==> src/rtl/pf_lanectrl_pause_sync_multi.sv <==
// Multi-lane HS_IO_CLK_PAUSE synchroniser with optional pulse stretch and gap FSM.
// Optional PF_LANECTRL_PAUSE_SYNC_FALL_EN retimes the outputs onto falling CLK edges.
module pf_lanectrl_pause_sync_multi #(
   parameter int NUM_LANES   = 4,
   parameter int SYNC_STAGES = 2,
   parameter int MIN_PULSE   = 3,
   parameter int MIN_GAP     = 1,
   parameter int MODE        = 2
) (
   input  logic                 CLK,
   input  logic                 RESET,
   input  logic [NUM_LANES-1:0] HS_IO_CLK_PAUSE,
   output logic [NUM_LANES-1:0] HS_IO_CLK_PAUSE_SYNC,
   output logic                 PAUSE_ANY
);

   typedef enum logic [1:0] {
      S_IDLE   = 2'd0,
      S_ASSERT = 2'd1,
      S_GAP    = 2'd2
   } state_e;

   localparam logic [3:0] PULSE_LD = 4'(MIN_PULSE - 1);
   localparam logic [3:0] GAP_LD   = (MIN_GAP == 0) ? 4'd0 : 4'(MIN_GAP - 1);

   if ((NUM_LANES < 1) || (NUM_LANES > 16)) begin : g_bad_lanes
      $error("NUM_LANES out of range 1..16");
   end
   if ((SYNC_STAGES < 1) || (SYNC_STAGES > 4)) begin : g_bad_sync
      $error("SYNC_STAGES out of range 1..4");
   end
   if ((MIN_PULSE < 1) || (MIN_PULSE > 15)) begin : g_bad_pulse
      $error("MIN_PULSE out of range 1..15");
   end
   if ((MIN_GAP < 0) || (MIN_GAP > 15)) begin : g_bad_gap
      $error("MIN_GAP out of range 0..15");
   end
   if ((MODE < 0) || (MODE > 2)) begin : g_bad_mode
      $error("MODE out of range 0..2");
   end

   if (MODE == 0) begin : g_feed
      assign HS_IO_CLK_PAUSE_SYNC = HS_IO_CLK_PAUSE;
   end else begin : g_sync
      for (genvar g = 0; g < NUM_LANES; g++) begin : g_lane
         logic [SYNC_STAGES-1:0] sync_q;
         logic [SYNC_STAGES-1:0] sync_d;
         logic                   s;
         logic                   out_q;
         logic                   out_d;
         logic                   lane_out;

         always_comb begin
            sync_d    = sync_q << 1;
            sync_d[0] = HS_IO_CLK_PAUSE[g];
         end

         assign s = sync_q[SYNC_STAGES-1];

         always_ff @(posedge CLK or posedge RESET) begin
            if (RESET) begin
               sync_q <= '0;
               out_q  <= 1'b0;
            end else begin
               sync_q <= sync_d;
               out_q  <= out_d;
            end
         end

         if (MODE == 1) begin : g_flop
            assign out_d = s;
         end else begin : g_fsm
            state_e     state_q;
            state_e     state_d;
            logic [3:0] cnt_q;
            logic [3:0] cnt_d;
            logic [3:0] gcnt_q;
            logic [3:0] gcnt_d;
            logic       pend_q;
            logic       pend_d;

            always_ff @(posedge CLK or posedge RESET) begin
               if (RESET) begin
                  state_q <= S_IDLE;
                  cnt_q   <= 4'd0;
                  gcnt_q  <= 4'd0;
                  pend_q  <= 1'b0;
               end else begin
                  state_q <= state_d;
                  cnt_q   <= cnt_d;
                  gcnt_q  <= gcnt_d;
                  pend_q  <= pend_d;
               end
            end

            // pend_q remembers a request that arrives while the gap is still counting
            always_comb begin
               state_d = state_q;
               cnt_d   = cnt_q;
               gcnt_d  = gcnt_q;
               pend_d  = pend_q;
               unique case (state_q)
                  S_IDLE: begin
                     if (s) begin
                        state_d = S_ASSERT;
                        cnt_d   = PULSE_LD;
                     end
                  end
                  S_ASSERT: begin
                     if (cnt_q != 4'd0) begin
                        cnt_d = cnt_q - 4'd1;
                     end else if (!s) begin
                        if (MIN_GAP == 0) begin
                           state_d = S_IDLE;
                        end else begin
                           state_d = S_GAP;
                           gcnt_d  = GAP_LD;
                           pend_d  = 1'b0;
                        end
                     end
                  end
                  S_GAP: begin
                     if (s) begin
                        pend_d = 1'b1;
                     end
                     if (gcnt_q != 4'd0) begin
                        gcnt_d = gcnt_q - 4'd1;
                     end else if (s || pend_q) begin
                        state_d = S_ASSERT;
                        cnt_d   = PULSE_LD;
                        pend_d  = 1'b0;
                     end else begin
                        state_d = S_IDLE;
                     end
                  end
                  default: begin
                     state_d = S_IDLE;
                  end
               endcase
            end

            assign out_d = (state_d == S_ASSERT);
         end

`ifdef PF_LANECTRL_PAUSE_SYNC_FALL_EN
         logic fall_q;

         always_ff @(negedge CLK or posedge RESET) begin
            if (RESET) begin
               fall_q <= 1'b0;
            end else begin
               fall_q <= out_q;
            end
         end

         assign lane_out = fall_q;
`else
         assign lane_out = out_q;
`endif

         assign HS_IO_CLK_PAUSE_SYNC[g] = lane_out;
      end
   end

   assign PAUSE_ANY = |HS_IO_CLK_PAUSE_SYNC;

endmodule

==> config.mk <==
export PLATFORM = ihp-sg13g2
export DESIGN_NAME = pf_lanectrl_pause_sync_multi
export DESIGN_NICKNAME = d
export VERILOG_FILES = /design/src/rtl/pf_lanectrl_pause_sync_multi.sv
export SDC_FILE = /design/constraint.sdc
export NUM_CORES = 1
export LEC_CHECK = 0
export BUFFER_PORTS_ARGS = -buffer_cell sg13g2_buf_4
export CORE_ASPECT_RATIO = 1.75
export CORE_MARGIN = 22
export CORE_UTILIZATION = 59
export DETAILED_ROUTE_END_ITERATION = 10
export PLACE_DENSITY = 0.8
export SLEW_MARGIN = 20
export SYNTH_ARGS = -nofsm -noshare
export SYNTH_HDL_FRONTEND = slang
export SYNTH_SLANG_ARGS = --single-unit
==> constraint.sdc <==
create_clock -name CLK -period 2 [get_ports CLK]
set_clock_uncertainty 0.2 [all_clocks]
set_input_delay 0.4 -clock CLK [delete_from_list [all_inputs] [get_ports CLK]]
set_output_delay 0.4 -clock CLK [all_outputs]
set_load 0.005 [all_outputs]
==> ihp-sg13g2_excerpts/config.mk <==
# Some lines of ihp-sg13g2/config.mk
# A value set with ?= is a default, which the design's own settings replace.
export DONT_USE_CELLS += \
sg13g2_lgcp_1 \
sg13g2_sighold \
sg13g2_slgcp_1 \
sg13g2_dfrbp_2
export IO_PLACER_V ?= Metal2
export IO_PLACER_H ?= Metal3
export CORE_MARGIN ?= 17.5
export PLACE_DENSITY ?= 0.65
export MIN_ROUTING_LAYER    ?= Metal2
export MAX_ROUTING_LAYER    ?= Metal5
==> ihp-sg13g2_excerpts/tech.lef <==
# Some lines of ihp-sg13g2/lef/sg13g2_tech.lef
LAYER Metal1
  TYPE ROUTING ;
  DIRECTION HORIZONTAL ;
  PITCH 0.42 ;
  WIDTH 0.16 ;
END Metal1
LAYER Metal2
  TYPE ROUTING ;
  DIRECTION VERTICAL ;
  PITCH 0.48 ;
  WIDTH 0.20 ;
END Metal2
LAYER Metal3
  TYPE ROUTING ;
  DIRECTION HORIZONTAL ;
  PITCH 0.42 ;
  WIDTH 0.20 ;
END Metal3
LAYER Metal4
  TYPE ROUTING ;
  DIRECTION VERTICAL ;
  PITCH 0.48 ;
  WIDTH 0.20 ;
END Metal4
LAYER Metal5
  TYPE ROUTING ;
  DIRECTION HORIZONTAL ;
  PITCH 0.42 ;
  WIDTH 0.20 ;
END Metal5
# Some lines of ihp-sg13g2/lef/sg13g2_stdcell.lef
SITE CoreSite
  CLASS CORE ;
  SIZE 0.48 BY 3.78 ;
END CoreSite
==> ihp-sg13g2_excerpts/setRC.tcl <==
# Some lines of ihp-sg13g2/setRC.tcl
# Resistance in kohm and capacitance in pF, per um of wire. Final timing uses extracted values instead.
set_layer_rc -layer Metal2 -resistance 2.53519E-03 -capacitance 1.69121E-04
set_layer_rc -layer Metal3 -resistance 1.54329E-03 -capacitance 1.82832E-04
set_layer_rc -layer Metal4 -resistance 6.31424E-04 -capacitance 1.66454E-04
set_layer_rc -layer Metal5 -resistance 6.84051E-04 -capacitance 8.57431E-05
set_wire_rc -signal -resistance 2.07259E-03 -capacitance 1.73072E-04
set_wire_rc -clock -resistance 2.48603E-03 -capacitance 1.44812E-04
==> ihp-sg13g2_excerpts/cells.lib <==
/* Excerpt of the cell library that the flow read, with its values unchanged. It holds, for a
   selection of cell families, the type with the most instances after synthesis (run 1). Some cells
   of the worst setup path after synthesis (run 1) are included. Delay tables are given for some
   arcs of that path. Where several tables fit an arc's edges, the slowest sets its delay; tables
   that set no delay on this path are left out. Further tables are examples, with their first few
   index points only. Everything else is left out. */
/* ihp-sg13g2/lib/sg13g2_stdcell_typ_1p20V_25C.lib */
library (sg13g2_stdcell_typ_1p20V_25C) {
  delay_model : table_lookup;
  capacitive_load_unit (1,pf);
  leakage_power_unit : "1pW";
  time_unit : "1ns";
  voltage_unit : "1V";
  nom_temperature : 25;
  nom_voltage : 1.2;
  operating_conditions (sg13g2_stdcell_typ_1p20V_25C) {
    process : 1;
    temperature : 25;
    voltage : 1.2;
  }
  lu_table_template (TIMING_DELAY_7x7ds1) {
    variable_1 : input_net_transition;
    variable_2 : total_output_net_capacitance;
  }
  power_lut_template (passive_POWER_7x1ds1) {
    variable_1 : input_transition_time;
  }
  cell (sg13g2_a21o_1) {
    area : 12.7008;
    pin (X) {
      direction : "output";
      function : "((A1*A2)+B1)";
      timing () {
        related_pin : "A2";
        timing_sense : positive_unate;
        timing_type : combinational;
        when : "!B1";
        cell_fall (TIMING_DELAY_7x7ds1) {
          index_1 ("0.0186, 0.0966, 0.174, 0.3294, 0.6408, 1.263, 2.5074");
          index_2 ("0.001, 0.0234, 0.039, 0.0648, 0.108, 0.18, 0.3");
          values ( \
            "0.100553, 0.165033, 0.201213, 0.259171, 0.355489, 0.515701, 0.782203", \
            "0.131804, 0.196942, 0.23306, 0.291116, 0.387456, 0.548023, 0.814058", \
            "0.153553, 0.220067, 0.256482, 0.31468, 0.411171, 0.57123, 0.837844", \
            "0.18601, 0.25557, 0.292401, 0.350942, 0.447564, 0.607951, 0.87445", \
            "0.229472, 0.306266, 0.343796, 0.40263, 0.499519, 0.660145, 0.926723", \
            "0.282862, 0.371853, 0.412092, 0.472445, 0.56862, 0.728643, 0.996356", \
            "0.351107, 0.459021, 0.503041, 0.567354, 0.664991, 0.826321, 1.09324" \
          );
        }
      }
    }
    pin (A1) {
      direction : "input";
      capacitance : 0.00271758;
    }
    pin (A2) {
      direction : "input";
      capacitance : 0.00280734;
    }
    pin (B1) {
      direction : "input";
      capacitance : 0.00263163;
    }
  }
  cell (sg13g2_a21oi_1) {
    area : 9.072;
    cell_leakage_power : 114.477;
    pin (Y) {
      direction : "output";
      function : "!((A1*A2)+B1)";
    }
    pin (A1) {
      direction : "input";
      capacitance : 0.00301392;
    }
    pin (A2) {
      direction : "input";
      capacitance : 0.00304949;
    }
    pin (B1) {
      direction : "input";
      capacitance : 0.00287829;
    }
  }
  cell (sg13g2_dfrbpq_1) {
    area : 48.9888;
    cell_leakage_power : 510.516;
    pin (Q) {
      direction : "output";
      function : "IQ";
    }
    pin (CLK) {
      direction : "input";
      capacitance : 0.00276968;
      internal_power () {
        rise_power (passive_POWER_7x1ds1) {
          index_1 ("0.0186, 0.0966");
          values ( \
            "0.0110468, 0.0106605" \
          );
        }
      }
    }
    pin (D) {
      direction : "input";
      capacitance : 0.00141962;
    }
    pin (RESET_B) {
      direction : "input";
      capacitance : 0.00508666;
    }
    ff (IQ,IQN) {
      clear : "RESET_B'";
      clocked_on : "CLK";
      next_state : "D";
    }
  }
  cell (sg13g2_nor2_1) {
    area : 7.2576;
    cell_leakage_power : 82.9235;
    pin (Y) {
      direction : "output";
      function : "!(A+B)";
    }
    pin (A) {
      direction : "input";
      capacitance : 0.00304068;
    }
    pin (B) {
      direction : "input";
      capacitance : 0.00291906;
    }
  }
  cell (sg13g2_o21ai_1) {
    area : 9.072;
    cell_leakage_power : 126.64;
    pin (Y) {
      direction : "output";
      function : "!((A1+A2)*B1)";
      timing () {
        related_pin : "A2";
        timing_sense : negative_unate;
        timing_type : combinational;
        cell_fall (TIMING_DELAY_7x7ds1) {
          index_1 ("0.0186, 0.0966, 0.174, 0.3294, 0.6408, 1.263, 2.5074");
          index_2 ("0.001, 0.0234, 0.039, 0.0648, 0.108, 0.18, 0.3");
          values ( \
            "0.0393224, 0.133673, 0.19786, 0.304057, 0.481726, 0.777599, 1.27088", \
            "0.0625656, 0.168741, 0.233757, 0.340186, 0.518086, 0.81456, 1.30742", \
            "0.0752713, 0.197652, 0.26575, 0.373535, 0.551716, 0.848064, 1.34173", \
            "0.0903018, 0.244209, 0.320506, 0.435625, 0.617644, 0.914489, 1.40805", \
            "0.105905, 0.314431, 0.408094, 0.540585, 0.739224, 1.04678, 1.54334", \
            "0.119384, 0.412472, 0.536391, 0.703169, 0.938571, 1.28172, 1.80436", \
            "0.127418, 0.532428, 0.707497, 0.935265, 1.23622, 1.65535, 2.25106" \
          );
        }
      }
    }
    pin (A1) {
      direction : "input";
      capacitance : 0.00337155;
    }
    pin (A2) {
      direction : "input";
      capacitance : 0.0033406;
    }
    pin (B1) {
      direction : "input";
      capacitance : 0.00320963;
    }
  }
  cell (sg13g2_or4_1) {
    area : 14.5152;
    pin (X) {
      direction : "output";
      function : "(A+B+C+D)";
      timing () {
        related_pin : "B";
        timing_sense : positive_unate;
        timing_type : combinational;
        cell_fall (TIMING_DELAY_7x7ds1) {
          index_1 ("0.0186, 0.0966, 0.174, 0.3294, 0.6408, 1.263, 2.5074");
          index_2 ("0.001, 0.0234, 0.039, 0.0648, 0.108, 0.18, 0.3");
          values ( \
            "0.181325, 0.268258, 0.309495, 0.371542, 0.469797, 0.630878, 0.897487", \
            "0.207851, 0.294941, 0.336359, 0.39829, 0.496781, 0.65741, 0.924235", \
            "0.227657, 0.315357, 0.35701, 0.419156, 0.517663, 0.678368, 0.945088", \
            "0.258387, 0.349032, 0.391333, 0.45422, 0.553224, 0.714335, 0.981001", \
            "0.302247, 0.398725, 0.442148, 0.507058, 0.606433, 0.768389, 1.03559", \
            "0.357029, 0.466293, 0.512459, 0.57855, 0.680087, 0.842298, 1.10993", \
            "0.432133, 0.563084, 0.615348, 0.686853, 0.790873, 0.955316, 1.22272" \
          );
        }
      }
    }
    pin (A) {
      direction : "input";
      capacitance : 0.00258785;
    }
    pin (B) {
      direction : "input";
      capacitance : 0.00249715;
    }
    pin (C) {
      direction : "input";
      capacitance : 0.00246439;
    }
    pin (D) {
      direction : "input";
      capacitance : 0.00238229;
    }
  }
}
=== Word-level counts from Yosys, hierarchy flattened ===
Index checks and enable logic that the tools add are counted.

* Bits in registers: 56
* Bits of input ports: 6
* Output and inout port bits: 5
* Word-level logic and storage cells: 193

* Add/sub/neg operators: 8
* Equal/unequal tests: 40
* Multiplexer cells: 84
* Reduce and logical (&&, ||, !) cells: 37

{| class="wikitable"
|+ Operator list
! operator !! number
|-
| $mux W4 || 28
|-
| $ne A2 B2 Y1 const B || 28
|-
| $pmux W4 S3 || 4
|-
| $mux W2 || 16
|-
| $pmux W4 S2 || 4
|-
| $reduce_bool A4 Y1 || 8
|-
| $sub A4 B1 Y4 const B || 8
|-
| $mux W1 || 24
|-
| $pmux W2 S3 || 4
|-
| $reduce_and A5 Y1 || 4
|-
| $eq A2 B1 Y1 const B || 8
|-
| $reduce_and A4 Y1 || 4
|-
| $reduce_and A3 Y1 || 4
|-
| $reduce_bool A3 Y1 || 4
|-
| $eq A2 B2 Y1 const B || 4
|-
| $logic_not A2 Y1 || 4
|-
| $pmux W1 S2 || 4
|-
| $reduce_bool A2 Y1 || 4
|-
| $logic_or A1 B1 Y1 || 4
|-
| $reduce_or A4 Y1 || 1
|}

=== Depth between registers and ports, before layout ===
Gate-level depths: netlist (run 1).

* Depth in word-level cells: 5
* Mapped depth: 5
* Gate-level depth less buffers: 4

=== Least setup slack after synthesis (run 1) ===
Ideal clock, no wire load.

* Path kind: register to register
* Start point: reg g_sync.g_lane[0].g_fsm.cnt_q[0]
* End point: reg g_sync.g_lane[0].g_fsm.gcnt_q[1]
* Setup time: 119 ps
* Data arrival time: 763 ps
* Data required time: 1681 ps
* Path slack: 918 ps
* Stages on the path, launching flop included: 5
* Path buffers: 0
* Clock period less this slack: 1082 ps
* Cell sequence: dfrbpq_1 -> or4_1 -> nor3_2 -> o21ai_1 -> a21o_1

* Word-level cells in the longest chain between the ends: 3

{| class="wikitable"
|+ RTL lines
! item !! line !! source
|-
| start, declared || 75 || <nowiki>logic [3:0] cnt_q;</nowiki>
|-
| start signal, assigned || 90 || <nowiki>cnt_q <= cnt_d;</nowiki>
|-
| $reduce_bool A4 Y1 || 110 || <nowiki>if (cnt_q != 4'd0) begin</nowiki>
|-
| $ne A2 B2 Y1 (no line) || -- ||
|-
| $reduce_and A4 Y1 (no line) || -- ||
|-
| end signal, assigned || 91 || <nowiki>gcnt_q <= gcnt_d;</nowiki>
|-
| end, declared || 77 || <nowiki>logic [3:0] gcnt_q;</nowiki>
|}

Every way passes these cells.
A chain may end at the register's enable or synchronous reset.

=== The excerpt's cells in the synthesized netlist (run 1) ===
{| class="wikitable"
|+ Instances and area
! cell type !! number !! area of all instances (µm²)
|-
| dfrbpq_1 || 52 || 2547.4
|-
| o21ai_1 || 39 || 353.8
|-
| nor2_1 || 20 || 145.2
|-
| a21oi_1 || 19 || 172.4
|-
| a21o_1 || 8 || 101.6
|-
| or4_1 || 5 || 72.6
|-
| types not in the excerpt (23) || 117 || 1133.8
|-
| all cells || 260 || 4526.7
|}

=== Slew, load and delay along the worst setup path after synthesis (run 1) ===
Ideal clock, no wire load.

* Path kind: register to register
* Launch clock arrival: 0.0000 ns

{| class="wikitable"
|+ Arcs
! cell type !! pins !! edge in and out !! slew at the input (ns) !! load (pF) !! cell delay (ns) !! arrival at the output (ns)
|-
| dfrbpq_1 || CLK->Q || rise->fall || 0.0000 || 0.0233 || 0.1998 || 0.1998
|-
| or4_1 || B->X || fall->fall || 0.0783 || 0.0146 || 0.2545 || 0.4543
|-
| nor3_2 || C->Y || fall->rise || 0.0791 || 0.0134 || 0.1217 || 0.5759
|-
| o21ai_1 || A2->Y || rise->fall || 0.1262 || 0.0028 || 0.0763 || 0.6522
|-
| a21o_1 || A2->X || fall->fall || 0.0412 || 0.0014 || 0.1108 || 0.7630
|}

* Data arrival time: 0.7630 ns
* Data required time: 1.6811 ns
* Path slack: 0.9181 ns

==> impl_metrics.json, run 1 <==
{
  "status": "complete, but fails checks",
  "violations": "hold timing",
  "whs_endpoint": "g_sync.g_lane[3].sync_q[1]$_DFF_PP0_",
  "finalHoldViolations": 1,
  "worstPathArrival_ps": 790,
  "drtAntennaViolNets": 0,
  "end_kind": "output pin",
  "rsz0062_at_grt": "no",
  "synth.distinct_cells": 29,
  "n_antenna_cell": 0,
  "synth-seq-area-share_pct": 56.27,
  "routed_wl_mm": 6.548,
  "nNetsFinal": 293,
  "crit_buf_inv": 1,
  "dp_worst_setup_slack_ps": 639.6,
  "relSlewSlack_pct": 89.25,
  "fp.dieH_um": 159.9,
  "cp_max_fo": 8,
  "worstPathRequired_ps": 1400,
  "holdWs_ps": -0.5746,
  "rr_worst_depth": 4,
  "drv_fanout": 0,
  "viasPerCell": 6.671,
  "synth_top_area_share_pct": 56.27,
  "grt_pass1_vias": 1841,
  "synth_top_area_cell": "dfrbpq_1",
  "powerDensity_nw_per_um2": 553.2,
  "die-area_um2": 17620,
  "hp-start": "g_sync.g_lane[3].sync_q[0]$_DFF_PP0_",
  "wl_per_cell_um": 22.66,
  "regToRegEndpoint": "g_sync.g_lane[2].g_fsm.gcnt_q[1]$_DFFE_PP0P_",
  "io_pins": 11,
  "worst-r2r-setup-slack_ps": 760,
  "dr_wl_metal4_um": 315,
  "first_pass_iters": 4,
  "grt_overflow": 0,
  "maxCapViolations": 0,
  "fin_crit_ps": 1393,
  "crit_chain": "or4_1 -> buf_4",
  "area_delta_synth_final_pct": 7.655,
  "p_leak_nw": 184.1,
  "worstMarginPinSlew_ps": 269.6,
  "taps": 0,
  "grt_max_degree": 9,
  "slew_viol_final": 0,
  "post-cts-setup-buffers": 0,
  "clock_latency_ps": 230,
  "cts.reportedPaths.clkPinSlew_ps": 50,
  "rows": 30,
  "wirelength_metal2_mm": 3.830,
  "syn_area_per_cell_um2": 17.41,
  "timing.final.crit_share_pct": 69.64,
  "metal3WireLength_mm": 2.399,
  "stdcell_area_um2": 4873,
  "synth-seq-cells": 52,
  "synth_warnings": 1,
  "cts.repair.resized": 0,
  "cts_tree": "built",
  "path_delay_family": "flip-flops",
  "post-dp-hpwl_mm": 5.044,
  "syn-cell-area_um2": 4527,
  "timing.rr.start": "g_sync.g_lane[2].g_fsm.state_q[0]$_DFF_PP0_",
  "setup_tns_ps": 0,
  "cts_buffers": 9,
  "power_mw": 2.696,
  "final_util_pct": 65.35,
  "crit_type": "flip-flop to output pin",
  "top_layer": "Metal5",
  "start_kind": "flip-flop",
  "detailroute.via_count": 1928,
  "fmax_mhz": 718.0,
  "drt-initial-drc-count": 138,
  "remaining_drc_errors": 0,
  "synth_area_leaders": "dfrbpq_1 (56%), o21ai_1 (7.8%), a21oi_1 (3.8%)",
  "h-tree-depth": 3,
  "clock_sinks": 52,
  "grtUsageTotal_pct": 5.575,
  "finalSetupViolCount": 0,
  "globalplace.congestion": 0.4886,
  "hp-class": "flip-flop to flip-flop",
  "die_w_um": 110.2,
  "cts_buffer_depth": 2,
  "holdPathStages": 0,
  "netlist_instances": 260,
  "peakVddDrop_v": 0.002521,
  "grt_pass1_wl_mm": 10.77,
  "syn_nets": 266,
  "slowest_delay_ps": 250,
  "antenna_found_initial": 0,
  "coreArea_um2": 7457,
  "crit_slowest_cell": "dfrbpq_1",
  "postPlaceCellArea_um2": 4705,
  "clockRootBuffer": "buf_4",
  "port_buffers": 10,
  "layout_setup_ws_ps": 607.2,
  "start_util_pct": 60.71,
  "drive_above_1_share_pct": 10.03
}
metrics by stage:
step,hold slack (ps),cells
global placement,-15.57,275
floorplan,-16.42,260
detailed placement,-13.94,275
global route,6.131,289
CTS,2.258,289
finish,-0.5746,289
where the power goes:
part           total (mW)  switching [mW]  internal [mW]
registers            1.73           0.133           1.60
logic               0.587           0.304          0.283
clock network       0.379           0.207          0.172
total                2.70           0.644           2.05
area by class of cell:
class                   instances  area [um^2]
fillers                       377         2584
flip-flops and latches         52         2547
multi-input cells             188         1856
repair buffers                 22        241.3
clock buffers                   9        130.6
inverters                      14        76.20
clock inverters                 4        21.77
what timing repair did:
action / in CTS / in global routing
endpoints found under the setup margin: 0 / 0
endpoints found under the hold margin: 1 / 0
hold buffers: 1 / 0
layout by cell type (no fill, tap or decap):
| master | n |
|---|---|
| nor4_1 | 5 |
| nand2_1 | 13 |
| mux2_1 | 2 |
| nor2b_2 | 1 |
| buf_4 | 19 |
| nor3_1 | 8 |
| and2_1 | 9 |
| nand3_1 | 5 |
| or4_1 | 5 |
| nor2_1 | 20 |
| buf_1 | 11 |
| a21oi_1 | 19 |
| nand2b_1 | 15 |
| o21ai_1 | 39 |
| nor3_2 | 3 |
| a21o_1 | 8 |
| nor2b_1 | 2 |
| nand2b_2 | 1 |
| or3_1 | 3 |
| a22oi_1 | 5 |
| nand3b_1 | 8 |
| and3_1 | 1 |
| nor2_2 | 1 |
| dlygate4sd3_1 | 1 |
| nor4_2 | 3 |
| nand4_1 | 1 |
| nand2_2 | 1 |
| dfrbpq_1 | 52 |
| inv_1 | 18 |
| or2_1 | 10 |
cells by family (layout without fill, tap and decap cells):
logic type / count (synthesis) / after routing / share of synthesized area [%]
mux: 2 / 2 / 0.8016
flops: 52 / 52 / 56.27
buf+inv: 20 / 49 / 2.726
compound gates: 71 / 71 / 15.07
simple gates: 115 / 115 / 25.13
flip-flops by register name, summed over array words and instances, names as in the netlist:
register / cells
g_sync.g_lane.sync_q: 8
g_sync.g_lane.lane_out: 1
g_sync.g_lane.g_fsm.gcnt_q: 16
g_sync.g_lane.g_fsm.state_q: 7
g_sync.g_lane.g_fsm.cnt_q: 16
g_sync.g_lane.g_fsm.pend_q: 4
per-layer routing:
layer	vias to the layer above	global-route usage, %
Metal1	1008	-
Metal2	854	16.26
Metal3	64	7.013
Metal4	2	0.2723
Metal5	-	0
worst max-delay path by stage:
| stage | startpoint | slack (ps) | to | depth (start not counted) |
|---|---|---|---|---|
| after detailed placement | RESET | 640 | g_sync.g_lane[2].g_fsm.gcnt_q[1]$_DFFE_PP0P_ | 4 |
| after global placement | RESET | 670 | g_sync.g_lane[2].g_fsm.gcnt_q[1]$_DFFE_PP0P_ | 4 |
| after global routing | g_sync.g_lane[2].g_fsm.state_q[0]$_DFF_PP0_ | 540 | PAUSE_ANY | 2 |
| after floorplan | RESET | 280 | g_sync.g_lane[0].g_fsm.cnt_q[0]$_DFFE_PP0P_ | 1 |
| final | g_sync.g_lane[2].g_fsm.state_q[0]$_DFF_PP0_ | 610 | PAUSE_ANY | 2 |
| after CTS | g_sync.g_lane[2].g_fsm.state_q[0]$_DFF_PP0_ | 580 | PAUSE_ANY | 2 |
Yosys cell counts (all sizes together):
cell and count:
and3 1, nand4 1, nor2b 3, and2 9, a22oi 5, buf 6, nor4 8, inv 14
o21ai 39, nor3 11, mux2 2, or4 5, dfrbpq 52, a21oi 19, or3 3, nand2b 16
nand3b 8, or2 10, nand2 14, a21o 8, nand3 5, nor2 21
Power figures use the tool's default switching activity.
==> run 2: changes to the inputs <==
--- a/config.mk
+++ b/config.mk
@@ -8,9 +8,9 @@
 export BUFFER_PORTS_ARGS = -buffer_cell sg13g2_buf_4
 export CORE_ASPECT_RATIO = 1.75
 export CORE_MARGIN = 22
-export CORE_UTILIZATION = 59
+export CORE_UTILIZATION = 54
 export DETAILED_ROUTE_END_ITERATION = 10
-export PLACE_DENSITY = 0.8
+export PLACE_DENSITY = 0.77
 export SLEW_MARGIN = 20
 export SYNTH_ARGS = -nofsm -noshare
 export SYNTH_HDL_FRONTEND = slang
==> constraint.sdc (replaced) <==
create_clock -name CLK -period 1.16 [get_ports CLK]
set_clock_uncertainty 0.2 [all_clocks]
set_input_delay 0.232 -clock CLK [delete_from_list [all_inputs] [get_ports CLK]]
set_output_delay 0.232 -clock CLK [all_outputs]
set_load 0.005 [all_outputs]
==> run 2 against run 1 <==
Compared with the run above:
- the run ends with hold timing, setup timing unresolved
- via count grew 5.4%
- flip-flop and latch count unchanged
- clock power grew 80%
- global-route usage decreased by 0.19 points
- worst hold slack got worse by 1.1 ps
- first-iteration DRC count is 17% lower
- combinational power increased by 140%
- die area rose by 6.1%
- clock-buffer cell count did not move
- sequential power rose by 68%
- non-clock buffer count rose by 37
- final cell count rose by 13%
==> impl_metrics.json, run 2 (synthesis gave the netlist of run 1 again) <==
{
  "drive_above_1_share_pct": 16.26,
  "crit_slowest_cell": "dfrbpq_2",
  "slowest_delay_ps": 200,
  "crit_buf_inv": 2,
  "cts_buffer_depth": 2,
  "fillerInstances": 409,
  "cts_buffers": 9,
  "grt_overflow": 0,
  "antenna_found_initial": 0,
  "drtAntennaViolNets": 0,
  "timing.final.crit_share_pct": 105.7,
  "holdWs_ps": -1.640,
  "clockRootBuffer": "buf_4",
  "drv_fanout": 0,
  "layout_common_cells": "dfrbpq_1 (46), o21ai_1 (39), buf_1 (35), buf_4 (20)",
  "taps": 0,
  "crit_chain": "buf_8 -> or4_1 -> buf_4",
  "drt-initial-drc-count": 115,
  "hp-class": "flip-flop to flip-flop",
  "path_delay_family": "flip-flops",
  "metal3WireLength_mm": 2.500,
  "remaining_drc_errors": 0,
  "slew_viol_final": 0,
  "grt_pass1_vias": 1908,
  "fmax_mhz": 815.9,
  "wl_per_cell_um": 21.47,
  "register_area_um2": 2558,
  "io_pins": 11,
  "end_kind": "output pin",
  "relSlewSlack_pct": 89.90,
  "n_antenna_cell": 0,
  "port_buffers": 10,
  "area_delta_synth_final_pct": 17.03,
  "wirelength_metal2_mm": 4.151,
  "start_util_pct": 55.89,
  "detailroute.via_count": 2032,
  "fp.dieH_um": 165.1,
  "reg.largest.list": "g_sync.g_lane.g_fsm.cnt_q x16, g_sync.g_lane.g_fsm.gcnt_q x16, g_sync.g_lane.sync_q x8",
  "dr_wl_metal4_um": 348,
  "routed_wl_mm": 7.000,
  "maxCapViolations": 0,
  "h-tree-depth": 3,
  "clock_latency_ps": 230,
  "finalSetupViolCount": 1,
  "multi_input_area_um2": 1891,
  "worstMarginPinSlew_ps": 253.3,
  "clock_sinks": 52,
  "grt_pass1_wl_mm": 11.16,
  "die_w_um": 113.2,
  "globalplace.congestion": 0.4760,
  "coreArea_um2": 8099,
  "worstPathArrival_ps": 790,
  "post-dp-hpwl_mm": 5.009,
  "worstPathRequired_ps": 730,
  "grt_max_degree": 9,
  "viasPerCell": 6.233,
  "power_mw": 4.992,
  "die-area_um2": 18690,
  "cts_tree": "built",
  "top_layer": "Metal4",
  "fin_crit_ps": 1226,
  "crit_type": "flip-flop to output pin",
  "rows": 31,
  "rsz0062_at_grt": "yes",
  "first_pass_iters": 4,
  "layout_setup_ws_ps": -65.66,
  "finalHoldViolations": 1,
  "cts.reportedPaths.clkPinSlew_ps": 50,
  "cp_max_fo": 3,
  "powerDensity_nw_per_um2": 942.2,
  "nNetsFinal": 330,
  "status": "complete, but fails checks",
  "peakVddDrop_v": 0.009227,
  "start_kind": "flip-flop",
  "p_leak_nw": 201.6,
  "mostFrequentLayoutCell": "dfrbpq_1",
  "violations": "hold timing, setup timing",
  "grtUsageTotal_pct": 5.388,
  "setup_tns_ps": -65.66
}
run 2: where the power goes:
| part | internal [mW] | switching [mW] |
|---|---|---|
| Sequential | 2.76 | 0.149 |
| Combinational | 0.708 | 0.689 |
| Clock | 0.297 | 0.386 |
run 2: per-layer routing:
layer	vias up	GRT usage (%)
Metal5	-	0
Metal2	884	15.40
Metal1	1084	-
Metal3	64	6.960
Metal4	0	0.3685
run 2: through the flow:
step	hold slack (ps)	cell area [um^2]	setup WS, ps	instances	util, %
after floorplan	-16.42	4529	73.48	260	-
after global placement	-14.94	4879	28.42	293	60.24
after detailed placement	-12.84	4879	38.63	293	60.24
after CTS	0.9103	5126	-81.96	311	63.28
after global routing	8.892	5298	-123.5	326	65.41
final	-1.640	5298	-65.66	326	65.41
run 2: path summary, 6_finish.rpt:
kind | depth (start not counted) | slack (ps) | endpoint | startpoint
max | 3 | -70 | PAUSE_ANY | g_sync.g_lane[3].lane_out$_DFF_PP0_
min | 0 | -2 | g_sync.g_lane[0].sync_q[1]$_DFF_PP0_ | g_sync.g_lane[0].sync_q[0]$_DFF_PP0_
max reg2reg | 6 | 10 | g_sync.g_lane[3].g_fsm.cnt_q[0]$_DFFE_PP0P_ | g_sync.g_lane[3].lane_out$_DFF_PP0_
min reg2reg | 0 | -2 | g_sync.g_lane[0].sync_q[1]$_DFF_PP0_ | g_sync.g_lane[0].sync_q[0]$_DFF_PP0_
max in group asynchronous | 3 | 420 | g_sync.g_lane[2].g_fsm.gcnt_q[2]$_DFFE_PP0P_ | RESET
min in group asynchronous | 2 | 30 | g_sync.g_lane[2].g_fsm.state_q[0]$_DFF_PP0_ | RESET
run 2: repair_timing:
action,CTS,global route
setup buffers,1,15
hold buffers,4,0
hold endpoints to repair,4,0
pin swaps,1,8
resized for setup,5,16
endpoints found under the setup margin,2,19
gates cloned,0,0
run 2: final cells by class:
type / count / share of cell area (%)
multi-input cells: 188 / 35.68
repair buffers: 59 / 11.68
clock inverters: 4 / 0.4110
inverters: 14 / 1.473
clock buffers: 9 / 2.466
flip-flops and latches: 52 / 48.29
==> run 3: changes to the inputs <==
--- a/config.mk
+++ b/config.mk
@@ -5,12 +5,13 @@
 export SDC_FILE = /design/constraint.sdc
 export NUM_CORES = 1
 export LEC_CHECK = 0
+export ABC_AREA = 1
 export BUFFER_PORTS_ARGS = -buffer_cell sg13g2_buf_4
-export CORE_ASPECT_RATIO = 1.75
+export CORE_ASPECT_RATIO = 0.7
 export CORE_MARGIN = 22
 export CORE_UTILIZATION = 54
 export DETAILED_ROUTE_END_ITERATION = 10
-export PLACE_DENSITY = 0.77
+export PLACE_DENSITY = 0.76
 export SLEW_MARGIN = 20
 export SYNTH_ARGS = -nofsm -noshare
 export SYNTH_HDL_FRONTEND = slang
==> constraint.sdc (replaced) <==
create_clock -name CLK -period 1.05 [get_ports CLK]
set_clock_uncertainty 0.2 [all_clocks]
set_input_delay 0.21 -clock CLK [delete_from_list [all_inputs] [get_ports CLK]]
set_output_delay 0.21 -clock CLK [all_outputs]
set_load 0.005 [all_outputs]
==> run 3 against run 2 <==
Compared with the run above:
- register-to-register slack got worse by 90 ps
- cell area rose by 21%
- area after synthesis rose by 5.4%
- critical endpoint unchanged
- total power rose by 43%
- flip-flop and latch count did not move
- critical path type unchanged
- sequential power rose by 23%
- largest cell class unchanged
- worst hold slack barely moved
- the run still ends with hold timing, setup timing unresolved
- core utilization rose by 10 points
- global-route usage rose by 0.65 points
- final cell count rose by 43%
==> impl_metrics.json, run 3 <==
{
  "start_util_pct": 56.44,
  "worstPathArrival_ps": 760,
  "dp.cells": 403,
  "synth_ff_type": "dfrbpq_1",
  "detailroute.via_count": 2524,
  "fillerInstances": 352,
  "hp-start": "g_sync.g_lane[1].sync_q[0]$_DFF_PP0_",
  "crit_chain": "inv_4 -> buf_8 -> nand4_1 -> buf_4",
  "layoutNonFillerInstCount": 465,
  "yosysMostFrequentCell": "nand2_1",
  "wl_per_cell_um": 18.58,
  "layout_common_cells": "buf_1 (90), nand2_1 (56), nand2_2 (36), dfrbpq_1 (34)",
  "synth_warnings": 1,
  "io_pins": 11,
  "grt_pass1_wl_mm": 13.48,
  "path_delay_family": "buffers and inverters",
  "wirelength_metal2_mm": 4.628,
  "grt_overflow": 0,
  "start_kind": "flip-flop",
  "final_util_pct": 75.73,
  "coreArea_um2": 8455,
  "antenna_found_initial": 0,
  "powerDensity_nw_per_um2": 1114,
  "layout_setup_ws_ps": -121.7,
  "drt-initial-drc-count": 151,
  "remaining_drc_errors": 0,
  "netlist_instances": 322,
  "port_buffers": 10,
  "crit_slowest_cell": "dfrbpq_2",
  "cts_buffers": 9,
  "fp.dieH_um": 122.7,
  "slowest_delay_ps": 200,
  "reg.largest.list": "g_sync.g_lane.g_fsm.cnt_q x16, g_sync.g_lane.g_fsm.gcnt_q x16, g_sync.g_lane.sync_q x8",
  "drive_above_1_share_pct": 28.82,
  "timing.final.crit_share_pct": 111.6,
  "internal-power_mw": 5.041,
  "end_kind": "output pin",
  "area_delta_synth_final_pct": 34.18,
  "register_area_um2": 2580,
  "clockRootBuffer": "buf_4",
  "syn_nets": 328,
  "crit_buf_inv": 3,
  "synth-seq-area-share_pct": 53.38,
  "worstPathRequired_ps": 640,
  "n_antenna_cell": 0,
  "post-dp-hpwl_mm": 5.736,
  "synth_common_cells": "nand2_1 (81), dfrbpq_1 (52), inv_1 (33), nand3_1 (33), nor2_1 (30)",
  "finalHoldViolations": 2,
  "first_pass_iters": 4,
  "cts_tree": "built",
  "clock_sinks": 52,
  "crit_type": "flip-flop to output pin",
  "fin_crit_ps": 1172,
  "dr_wl_metal4_um": 304,
  "fmax_mhz": 853.5,
  "drtAntennaViolNets": 0,
  "taps": 0,
  "syn_area_per_cell_um2": 14.82,
  "cp_max_fo": 3,
  "multi_input_area_um2": 2148,
  "relSlewSlack_pct": 91.46,
  "nNetsFinal": 466,
  "status": "complete, but fails checks",
  "globalplace.congestion": 0.4736,
  "syn-cell-area_um2": 4772,
  "worstMarginPinSlew_ps": 214.3,
  "p_leak_nw": 177.0,
  "drv_fanout": 0,
  "holdWs_ps": -1.434,
  "comb_power_share_pct": 38.7,
  "peakVddDrop_v": 0.01984,
  "viasPerCell": 5.428,
  "grtUsageTotal_pct": 6.035,
  "rsz0062_at_grt": "yes",
  "synth_top_area_share_pct": 53.38,
  "cts_buffer_depth": 2,
  "synth_area_leaders": "dfrbpq_1 (53%), nand2_1 (12%), nand3_1 (6.3%)",
  "synth.distinct_cells": 24,
  "startpoint": "g_sync.g_lane[1].g_fsm.state_q[0]$_DFF_PP0_",
  "grt_pass1_vias": 2485,
  "p_seq_share_pct": 50.1,
  "routed_wl_mm": 8.638,
  "h-tree-depth": 3,
  "die-area_um2": 19180,
  "maxCapViolations": 0,
  "switchingPower_mw": 2.093,
  "synth_top_area_cell": "dfrbpq_1",
  "synth-seq-cells": 52,
  "clock_power_share_pct": 11.2,
  "timing.rr.start": "g_sync.g_lane[2].g_fsm.cnt_q[0]$_DFFE_PP0P_",
  "grt_max_degree": 9,
  "hp-class": "flip-flop to flip-flop",
  "metal3WireLength_mm": 3.706,
  "violations": "hold timing, setup timing",
  "finalSetupViolCount": 24,
  "slew_viol_final": 0,
  "cts.reportedPaths.clkPinSlew_ps": 60,
  "clock_latency_ps": 250,
  "mostFrequentLayoutCell": "buf_1",
  "die_w_um": 156.4,
  "rows": 20,
  "switching_share_pct": 29.34
}
==> run 3: cell types whose count changed in the layout (fill, tap and decap cells not counted), moves of 9 or more <==
cell      previous run  this run
o21ai_1             39        20
buf_2                5        20
dfrbpq_1            46        34
buf_1               35        90
nand2_1             13        56
inv_1               17        33
dfrbpq_2             6        18
nand2_2              1        36
nor2_2               2        11
nand3_1              5        33
==> run 3: layout make-up <==
type	instances	share of cell area (%)
sequential	52	40.29
multi-input combinational	229	33.55
timing repair buffer	132	20.06
inverter	36	3.372
clock buffer	12	2.380
clock inverter	4	0.3400
==> run 3: power by group through the flow <==
stage	combinational [mW]	clock, mW	sequential (mW)
CTS	2.37	0.811	3.57
finish	2.76	0.796	3.58
floorplan	1.29	0	3.61
global placement	2.01	0	3.58
global route	3.07	0.881	3.61
detailed placement	2.07	0	3.60
==> run 3: cells by family after synthesis <==
logic type | share of synthesized area, %
buffers and inverters | 5.399
AO/OA/AOI/OAI | 7.642
flip-flops | 53.38
AND/OR/NAND/NOR | 32.05
XOR/XNOR | 1.521
==> run 3: worst register-to-register path: stages (launching register included) <==
cell	delay (ps)
dfrbpq_1	190
nor2_2	70
nand3_1	100
buf_1	100
nor2_2	70
nand2_2	80
nand2_2	100
nand2_1	70
nand2_1	50
==> run 3: worst paths after layout <==
| path | cells past startpoint | slack, ps | to |
|---|---|---|---|
| setup / recovery | 4 | -120 | PAUSE_ANY |
| hold / removal | 0 | -1 | g_sync.g_lane[1].sync_q[1]$_DFF_PP0_ |
| setup reg to reg | 8 | -80 | g_sync.g_lane[2].g_fsm.gcnt_q[0]$_DFFE_PP0P_ |
| hold reg to reg | 0 | -1 | g_sync.g_lane[1].sync_q[1]$_DFF_PP0_ |
| max in group asynchronous | 3 | 190 | g_sync.g_lane[0].sync_q[1]$_DFF_PP0_ |
| min in group asynchronous | 3 | 60 | g_sync.g_lane[0].g_fsm.cnt_q[2]$_DFFE_PP0P_ |
==> run 3: what timing repair did <==
item,4_1_cts,5_1_grt
hold buffers,5,0
endpoints found under the setup margin,30,41
cloned,0,0
setup buffers,19,25
pin swaps,15,39
resized for setup,33,46
hold endpoints to repair,7,0
==> run 3: metrics by stage <==
stage,setup slack [ps],area (um^2),total power [mW],setup TNS [ps]
after floorplan,-15.76,4814,4.895,-69.86
after global placement,-47.13,5507,5.592,-374.3
after detailed placement,-144.1,5507,5.664,-1531
after CTS,-141.5,6044,6.757,-1338
after global routing,-189.6,6403,7.556,-3512
final,-121.7,6403,7.135,-1055
==> run 3: routing by layer <==
layer	track usage, %	vias to the layer above	share of wire, %
Metal3	10.08	68	43
Metal5	0	-	0
Metal1	-	1363	-
Metal4	0	0	3.5
Metal2	14.49	1093	54
